<file path="config.mk">
export PLATFORM = asap7
export DESIGN_NAME = apb_req_arbiter
export DESIGN_NICKNAME = d
export VERILOG_FILES = /design/src/rtl/apb_req_arbiter_pkg.sv /design/src/rtl/apb_req_arbiter_rr_arbiter.sv /design/src/rtl/apb_req_arbiter.sv
export SDC_FILE = /design/constraint.sdc
export NUM_CORES = 1
export LEC_CHECK = 0
export ABC_CLOCK_PERIOD_IN_PS = 550
export BUFFER_PORTS_ARGS = -buffer_cell BUFx3_ASAP7_75t_R
export CAP_MARGIN = 20
export CORE_MARGIN = 1
export CORE_UTILIZATION = 35
export CORNER = WC
export DETAILED_ROUTE_END_ITERATION = 6
export MAX_ROUTING_LAYER = M5
export PLACE_DENSITY_LB_ADDON = 0.1
export SLEW_MARGIN = 25
export SYNTH_ARGS = -nofsm -noshare
export SYNTH_HDL_FRONTEND = slang
export SYNTH_HIERARCHICAL = 1
export SYNTH_MINIMUM_KEEP_SIZE = 0
export SYNTH_SLANG_ARGS = --single-unit
</file>
<file path="constraint.sdc">
# times in ps, capacitances in fF
create_clock -name pclk -period 550 [get_ports pclk]
set_clock_uncertainty 5 [all_clocks]
set_input_delay 82.5 -clock pclk [delete_from_list [all_inputs] [get_ports pclk]]
set_output_delay 82.5 -clock pclk [all_outputs]
set_load 5 [all_outputs]
</file>
<file path="src/rtl/apb_req_arbiter_pkg.sv">
// Shared definitions for the APB write-request arbiter: state encodings,
// default payload widths and the grant-index width helper.
package apb_req_arbiter_pkg;

    localparam int AW_DEFAULT   = 32;
    localparam int DW_DEFAULT   = 32;
    localparam int SELW_DEFAULT = 2;

    typedef enum logic [2:0] {
        ST_ARB    = 3'd0,
        ST_ISSUE  = 3'd1,
        ST_WAIT   = 3'd2,
        ST_DONE   = 3'd3,
        ST_REJECT = 3'd4
    } arb_state_t;

    typedef enum logic [1:0] {
        M_IDLE   = 2'd0,
        M_SETUP  = 2'd1,
        M_ACCESS = 2'd2
    } mst_state_t;

    // A single requester still needs one bit to name it.
    function automatic int id_width(input int n);
        return (n > 1) ? $clog2(n) : 1;
    endfunction

endpackage

</file>
<file path="src/rtl/apb_req_arbiter_rr_arbiter.sv">
// Combinational rotating-priority pick: the first set request strictly after
// rr_ptr, wrapping around, wins.
module rr_arbiter
    import apb_req_arbiter_pkg::*;
#(
    parameter int NREQ = 4,
    localparam int IW  = id_width(NREQ)
) (
    input  logic [NREQ-1:0] req,
    input  logic [IW-1:0]   rr_ptr,
    output logic [IW-1:0]   winner,
    output logic            any_req
);

    logic [IW-1:0] idx;

    // Walk from the farthest candidate to the nearest so the nearest set bit
    // is the last one written and therefore the one that sticks.
    always_comb begin
        winner  = '0;
        any_req = 1'b0;
        idx     = '0;
        for (int k = NREQ; k >= 1; k--) begin
            idx = IW'((int'(rr_ptr) + k) % NREQ);
            if (req[idx]) begin
                winner  = idx;
                any_req = 1'b1;
            end
        end
    end

endmodule

</file>
<file path="src/rtl/apb_req_arbiter.sv">
// Shares one APB write master among NREQ requesters: round-robin pick, payload
// latch, one-cycle issue pulse, completion detect and done/err acknowledge.
module apb_req_arbiter
    import apb_req_arbiter_pkg::*;
#(
    parameter int NREQ = 4,
    parameter int AW   = AW_DEFAULT,
    parameter int DW   = DW_DEFAULT,
    parameter int SELW = SELW_DEFAULT,
    localparam int IW  = id_width(NREQ)
) (
    input  logic                 pclk,
    input  logic                 prst,
    input  logic [NREQ-1:0]      req_valid,
    input  logic [NREQ*AW-1:0]   req_addr,
    input  logic [NREQ*DW-1:0]   req_wdata,
    input  logic [NREQ*SELW-1:0] req_sel,
    output logic [NREQ-1:0]      req_done,
    output logic [NREQ-1:0]      req_err,
    output logic                 m_valid,
    output logic                 m_write,
    output logic [AW-1:0]        m_addr,
    output logic [DW-1:0]        m_wdata,
    output logic [SELW-1:0]      m_sel,
    input  logic                 penable,
    input  logic                 pready,
    output logic [IW-1:0]        grant_id,
    output logic                 busy
);

    arb_state_t      state;
    logic [IW-1:0]   rr_ptr;
    logic [IW-1:0]   winner;
    logic            any_req;
    logic [AW-1:0]   win_addr;
    logic [DW-1:0]   win_wdata;
    logic [SELW-1:0] win_sel;

    rr_arbiter #(.NREQ(NREQ)) u_rr (
        .req     (req_valid),
        .rr_ptr  (rr_ptr),
        .winner  (winner),
        .any_req (any_req)
    );

    always_comb begin
        win_addr  = '0;
        win_wdata = '0;
        win_sel   = '0;
        for (int k = 0; k < NREQ; k++) begin
            if (winner == IW'(k)) begin
                win_addr  = req_addr[k*AW +: AW];
                win_wdata = req_wdata[k*DW +: DW];
                win_sel   = req_sel[k*SELW +: SELW];
            end
        end
    end

    // The master only ever writes.
    assign m_write = 1'b1;

    // The m_* payload is only reloaded in ARB, so it stays stable from the
    // issue pulse until the arbiter returns to ARB after the transfer.
    always_ff @(posedge pclk or negedge prst) begin
        if (!prst) begin
            state    <= ST_ARB;
            rr_ptr   <= IW'(NREQ - 1);
            grant_id <= '0;
            m_valid  <= 1'b0;
            m_addr   <= '0;
            m_wdata  <= '0;
            m_sel    <= '0;
            busy     <= 1'b0;
            req_done <= '0;
            req_err  <= '0;
        end else begin
            case (state)
                ST_ARB: begin
                    if (any_req) begin
                        grant_id <= winner;
                        m_addr   <= win_addr;
                        m_wdata  <= win_wdata;
                        m_sel    <= win_sel;
                        busy     <= 1'b1;
                        if (win_sel == '0) begin
                            req_err[winner] <= 1'b1;
                            state           <= ST_REJECT;
                        end else begin
                            m_valid <= 1'b1;
                            state   <= ST_ISSUE;
                        end
                    end
                end
                ST_ISSUE: begin
                    m_valid <= 1'b0;
                    state   <= ST_WAIT;
                end
                ST_WAIT: begin
                    if (penable && pready) begin
                        req_done[grant_id] <= 1'b1;
                        state              <= ST_DONE;
                    end
                end
                ST_DONE: begin
                    req_done <= '0;
                    rr_ptr   <= grant_id;
                    busy     <= 1'b0;
                    state    <= ST_ARB;
                end
                ST_REJECT: begin
                    req_err <= '0;
                    rr_ptr  <= grant_id;
                    busy    <= 1'b0;
                    state   <= ST_ARB;
                end
                default: begin
                    m_valid  <= 1'b0;
                    req_done <= '0;
                    req_err  <= '0;
                    busy     <= 1'b0;
                    state    <= ST_ARB;
                end
            endcase
        end
    end

endmodule

</file>
==> flow_metrics.tcl, run 1 <==
set metrics [dict create \
    syn_inst 683 \
    crit_path_end_kind "register" \
    fillers 1421 \
    htree_levels 3 \
    m4WireLength_um 322 \
    worstPathArrival_ps 595 \
    status "finished clean" \
    ys_seq_area_share_pct 36.6 \
    postCtsHoldBufs 0 \
    internal_power_uw 689 \
    synth_area_um2 85.9 \
    top_layer "M5" \
    r2r_cells 11 \
    regArea_um2 31.5 \
    drt-m2-wl_um 973 \
    setup_viol 0 \
    maxSlewHeadroom_pct 38.5 \
    num_antenna_cells 0 \
    layout_commonest_cell "BUFx3" \
    power.share.clock_pct 6.9 \
    final_nets 1381 \
    clock-root-buffer "BUFx4" \
    powerDensity_nw_per_um2 9920 \
    slew_violations 0 \
    min_period_ps 538 \
    critPathLaunch "rr_ptr[1]$_DFFE_PN1P_" \
    yosys_warnings 33 \
    gp_congestion 0.604 \
    dp_hpwl_um 2180 \
    start_kind "register" \
    clk_pin_slew_ps 40 \
    clock_sinks 83 \
    post-route-worst-setup-slack_ps 12.0 \
    synth-main-ff-cell "DFFASRHQNx1" \
    area_growth_pct 44.8 \
    whs_ps 6.47 \
    crit_required_ps 607 \
    portBuffers 349 \
    yosys_register_bits 83 \
    leakagePower_uw 1.36 \
    drt-pass1-iter-count 4 \
    coreArea_um2 240 \
    drive_gt1_share_pct 52.2 \
    start_util_pct 35.7 \
    p_total_uw 1230 \
    rsz0062_at_grt "true" \
    boundaryPins 351 \
    die_w_um 17.7 \
    clkLatencyLatePin_ps 97 \
    m3WireLength_um 1150 \
    cts_buffers 9 \
    vias 8024 \
    cts_tree "done" \
    critPathCapture "m_addr[29]$_DFFE_PN0P_" \
    fp-row-count 57 \
    net-switching-power_uw 544 \
    drcViolationCount 0 \
    worstHoldPathType "input pin to async pin" \
    die_y_um 17.7 \
    vdd_drop_max_mv 3.22 \
    fmax_mhz 1860 \
    swShare_pct 44.1 \
    mostFrequentLayoutCells "BUFx3 (355), AO21x1 (117), INVx1 (114)" \
    reg2reg_to "m_addr[29]$_DFFE_PN0P_" \
    wl_per_cell_um 2.23 \
    syn_avg_cell_area_um2 0.126 \
    power_frac_seq_pct 23.2 \
    grt_pass1_vias 7789 \
    synth_cell_type_count 30 \
    async_reset_ff_share_pct 100 \
    rrSetupSlack_ps 12 \
    drt-total-wl_um 2740 \
    min_period_over_period_pct 97.8 \
    tightest_slew_ps 197 \
    crit_fanout 25 \
    hold_viol 0 \
    ant_nets 0 \
    r2r-start "rr_ptr[1]$_DFFE_PN1P_" \
    grt_pass1_wl_um 4040 \
    dieArea_um2 312 \
    post_drt_via_cell_ratio 6.53 \
    first_iter_violations 125 \
    clock_path_buffers 2 \
    grt_use_total_pct 13.5 \
    multi_input_area_um2 43.6 \
    pwr-share-comb_pct 70.0 \
    maxCapViolations 0 \
    grt_max_degree 49 \
    pre_cts_ws_ps 3.52 \
    crit_type "register to register" \
    overflow 0 \
]
==> power groups by stage <==
| stage | clock (uW) | combinational [uW] | sequential (uW) |
|---|---|---|---|
| detailed placement | 0 | 857 | 290 |
| CTS | 87.2 | 860 | 287 |
| global route | 91.1 | 904 | 291 |
| finish | 84.7 | 863 | 286 |
| floorplan | 0 | 672 | 284 |
| global placement | 0 | 855 | 290 |
==> worst max-delay path: stages (launching register included) <==
cell	delay, ps
DFFASRHQNx1	99
INVx2	26
INVx2	16
OR3x1	45
OA211x2	56
AOI21x1	32
BUFx6f	40
BUFx10	42
NAND2x1	18
OA211x2	53
OR3x1	51
OAI21x1	14
==> synthesized netlist by cell type (2+ instances only) <==
| cell type | instances | area, um2 |
|---|---|---|
| AND2x2 | 64 | 5.60 |
| BUFx6f | 7 | 1.02 |
| NAND2x1 | 34 | 2.97 |
| AND4x1 | 2 | 0.204 |
| AO32x1 | 5 | 0.583 |
| OA222x2 | 20 | 3.50 |
| OA211x2 | 33 | 3.85 |
| AO21x1 | 117 | 10.2 |
| AOI21x1 | 2 | 0.233 |
| OA31x2 | 4 | 0.875 |
| BUFx2 | 33 | 2.41 |
| INVx2 | 4 | 0.233 |
| OA21x2 | 5 | 0.510 |
| OAI21x1 | 15 | 1.75 |
| OR2x2 | 5 | 0.437 |
| DFFASRHQNx1 | 83 | 31.5 |
| OR3x1 | 17 | 1.49 |
| NOR2x1 | 56 | 4.90 |
| BUFx3 | 20 | 1.75 |
| AO222x2 | 32 | 5.60 |
| INVx1 | 116 | 5.07 |
==> per-layer routing <==
layer	vias up	global-route usage, %
M5	0	6.13
M4	238	4.11
M7	-	-
M1	3101	-
M3	573	18.7
M2	4112	22.6
M6	0	-
==> area by class of cell <==
cell class	instances	share of cell area (%)
flip-flops and latches	83	25.3
clock inverters	5	0.364
repair buffers	394	28.4
well taps	114	2.67
inverters	120	4.30
multi-input cells	417	35.0
clock buffers	11	0.938
tie cells	84	2.95
==> registers in the layout (all words and copies together) (netlist names) <==
name and count:
rr_ptr 2, busy 1, m_sel 2, grant_id 2
m_wdata 32, m_addr 32, state 3, req_done 4
req_err 4, m_valid 1
==> worst min-delay path by stage <==
| stage | startpoint | slack [ps] | to |
|---|---|---|---|
| after floorplan | prst | 35 | rr_ptr[0]$_DFFE_PN1P_ |
| after global placement | m_sel[1]$_DFFE_PN0P_ | 77 | m_sel[1]$_DFFE_PN0P_ |
| after detailed placement | m_sel[1]$_DFFE_PN0P_ | 77 | m_sel[1]$_DFFE_PN0P_ |
| after CTS | prst | 10 | m_addr[26]$_DFFE_PN0P_ |
| after global routing | prst | 6 | m_addr[26]$_DFFE_PN0P_ |
| final | prst | 6 | m_addr[26]$_DFFE_PN0P_ |
==> logic make-up after synthesis <==
group,count (synthesis),share of synthesized area (%)
AO/OA/AOI/OAI,235,31.9
buffers and inverters,182,12.7
AND/OR/NAND/NOR,181,18.6
flip-flops,83,36.6
XOR/XNOR,1,0.187
other,1,0.0509
==> through the flow <==
stage | cell area, um2 | cells | setup TNS (ps) | utilization (%)
2_1_floorplan | 89.5 | 766 | 0 | -
3_5_place_dp | 122 | 1208 | 0 | 50.8
3_3_place_gp | 122 | 1208 | 0 | 50.8
4_1_cts | 124 | 1224 | 0 | 51.4
6_report | 124 | 1228 | 0 | 51.8
5_1_grt | 124 | 1228 | -11.6 | 51.8
==> repair_timing <==
action	in CTS	in global routing
endpoints found under the setup margin	5	62
gates resized for setup	1	12
setup buffers	0	3
cloned	0	1
pin swaps	0	5
No activity file was read; power rests on OpenSTA's default activity.
==> run 2: changes to the inputs <==
- CORE_UTILIZATION: 35 -> 43
==> flow_metrics.tcl, run 2 (synthesis gave the netlist of run 1 again) <==
set metrics [dict create \
    max_stage_delay_ps 98 \
    final_nets 1379 \
    clock-root-buffer "BUFx4" \
    first_iter_violations 187 \
    portBuffers 349 \
    cts_tree "done" \
    coreArea_um2 198 \
    area_growth_pct 45.2 \
    tightest_slew_ps 190 \
    setup_viol 0 \
    wl_per_cell_um 2.14 \
    fin_cells 1216 \
    dieArea_um2 260 \
    p_total_uw 1240 \
    worstPathArrival_ps 598 \
    maxSlewHeadroom_pct 40.7 \
    fillers 1163 \
    start_util_pct 43.4 \
    die_y_um 16.1 \
    dp_hpwl_um 2080 \
    num_antenna_cells 0 \
    grt_use_total_pct 15.4 \
    status "finished clean" \
    min_period_ps 540 \
    path_delay_family "compound AO/OA/AOI/OAI gates" \
    vias 8035 \
    rsz0062_at_grt "true" \
    pre_cts_ws_ps 12.7 \
    hold_viol 0 \
    maxCapViolations 0 \
    gp_congestion 0.632 \
    boundaryPins 351 \
    crit_fanout 24 \
    htree_levels 3 \
    worstHoldPathType "input pin to async pin" \
    start_kind "register" \
    crit_type "register to register" \
    top_regs "m_addr: 32 flops, m_wdata: 32 flops" \
    fmax_mhz 1850 \
    powerDensity_nw_per_um2 9970 \
    final_util_pct 63.0 \
    vdd_drop_max_mv 3.02 \
    clock_sinks 83 \
    post-route-worst-setup-slack_ps 10.0 \
    drcViolationCount 0 \
    grt_pass1_vias 7594 \
    drt-pass1-iter-count 4 \
    layout_commonest_cell "BUFx3" \
    ant_nets 0 \
    overflow 0 \
    setup_tns_ps 0 \
    crit_chain "INVx2 > INVx2 > OR3x1 > OA211x2 > AOI21x1 > BUFx6f > BUFx12f > NAND2x1 > OA211x2 > OR3x1 > OAI21x1" \
    clk_pin_slew_ps 39 \
    drt-total-wl_um 2600 \
    mostFrequentLayoutCells "BUFx3 (351), AO21x1 (117), INVx1 (114)" \
    fp-row-count 52 \
    grt_pass1_wl_um 3930 \
    drive_gt1_share_pct 52.2 \
    clock_path_buffers 2 \
    path_buf_inv 4 \
    clkLatencyLatePin_ps 94 \
    grt_max_degree 42 \
    crit_required_ps 608 \
    dp_cells 1194 \
    leakagePower_uw 1.38 \
    crit_path_top_delay_cell "DFFASRHQNx1" \
    slew_violations 0 \
    crit_path_end_kind "register" \
    cts_buffers 9 \
    min_period_over_period_pct 98.2 \
    die_w_um 16.1 \
    post_drt_via_cell_ratio 6.61 \
]
## run 2: changes by cell type in the layout (fill, tap and decap cells not counted), sizes merged
cell,previous run,this run
INV,125,123
## run 2: power breakdown
part           switching (uW)  internal, uW  total, uW
Clock                    48.0          38.6       86.6
Sequential               49.9           240        290
Combinational             445           420        866
Total                     543           698       1240
## run 2: worst register-to-register path, stage delays in order, from the launching register on
cell and delay [ps]:
DFFASRHQNx1 98, INVx2 25, INVx2 17, OR3x1 44, OA211x2 58, AOI21x1 40, BUFx6f 46, BUFx12f 34
NAND2x1 25, OA211x2 52, OR3x1 51, OAI21x1 15
## run 2: stage by stage
stage | instance area [um2] | hold slack [ps]
6_report | 125 | 20.1
5_1_grt | 125 | 17.0
4_1_cts | 124 | 0.118
3_5_place_dp | 122 | 76.8
3_3_place_gp | 122 | 76.7
2_1_floorplan | 89.5 | 34.7
## run 2: per-layer routing
metal  wire length [um]  GRT usage [%]  vias to the layer above
M1                    -              -                     3097
M2                  899           25.8                     4113
M3                 1100           21.1                      602
M4                  338           4.67                      223
M5                  266           7.10                        0
M6                    0              -                        0
M7                    0              -                        -
## run 2: path summary, 6_finish.rpt
kind,from,end,slack (ps),cells after the start
max in group asynchronous,prst,m_addr[1]$_DFFE_PN0P_,364,3
min in group pclk,req_wdata[96],m_wdata[0]$_DFFE_PN0P_,44,3
worst max register to register,rr_ptr[1]$_DFFE_PN1P_,m_addr[11]$_DFFE_PN0P_,10,11
worst min register to register,m_addr[21]$_DFFE_PN0P_,m_addr[21]$_DFFE_PN0P_,76,1
worst max-delay path,rr_ptr[1]$_DFFE_PN1P_,m_addr[11]$_DFFE_PN0P_,10,11
worst min-delay path,prst,m_addr[22]$_DFFE_PN0P_,20,2
## run 2: timing repair
item | 4_1_cts | 5_1_grt
setup endpoints to repair | 0 | 49
setup buffers | 0 | 4
hold endpoints to repair | 0 | 5
hold buffers | 0 | 1
gates resized for setup | 0 | 19
## run 2: cell type report
| class | count | area (um2) | area share [%] |
|---|---|---|---|
| Clock buffer | 13 | 1.44 | 1.16 |
| Clock inverter | 3 | 0.248 | 0.199 |
| Inverter | 120 | 5.41 | 4.34 |
| Multi-Input combinational cell | 417 | 43.7 | 35.1 |
| Sequential cell | 83 | 31.5 | 25.2 |
| Tap cell | 104 | 3.03 | 2.43 |
| Tie cell | 84 | 3.67 | 2.95 |
| Timing Repair Buffer | 392 | 35.6 | 28.6 |
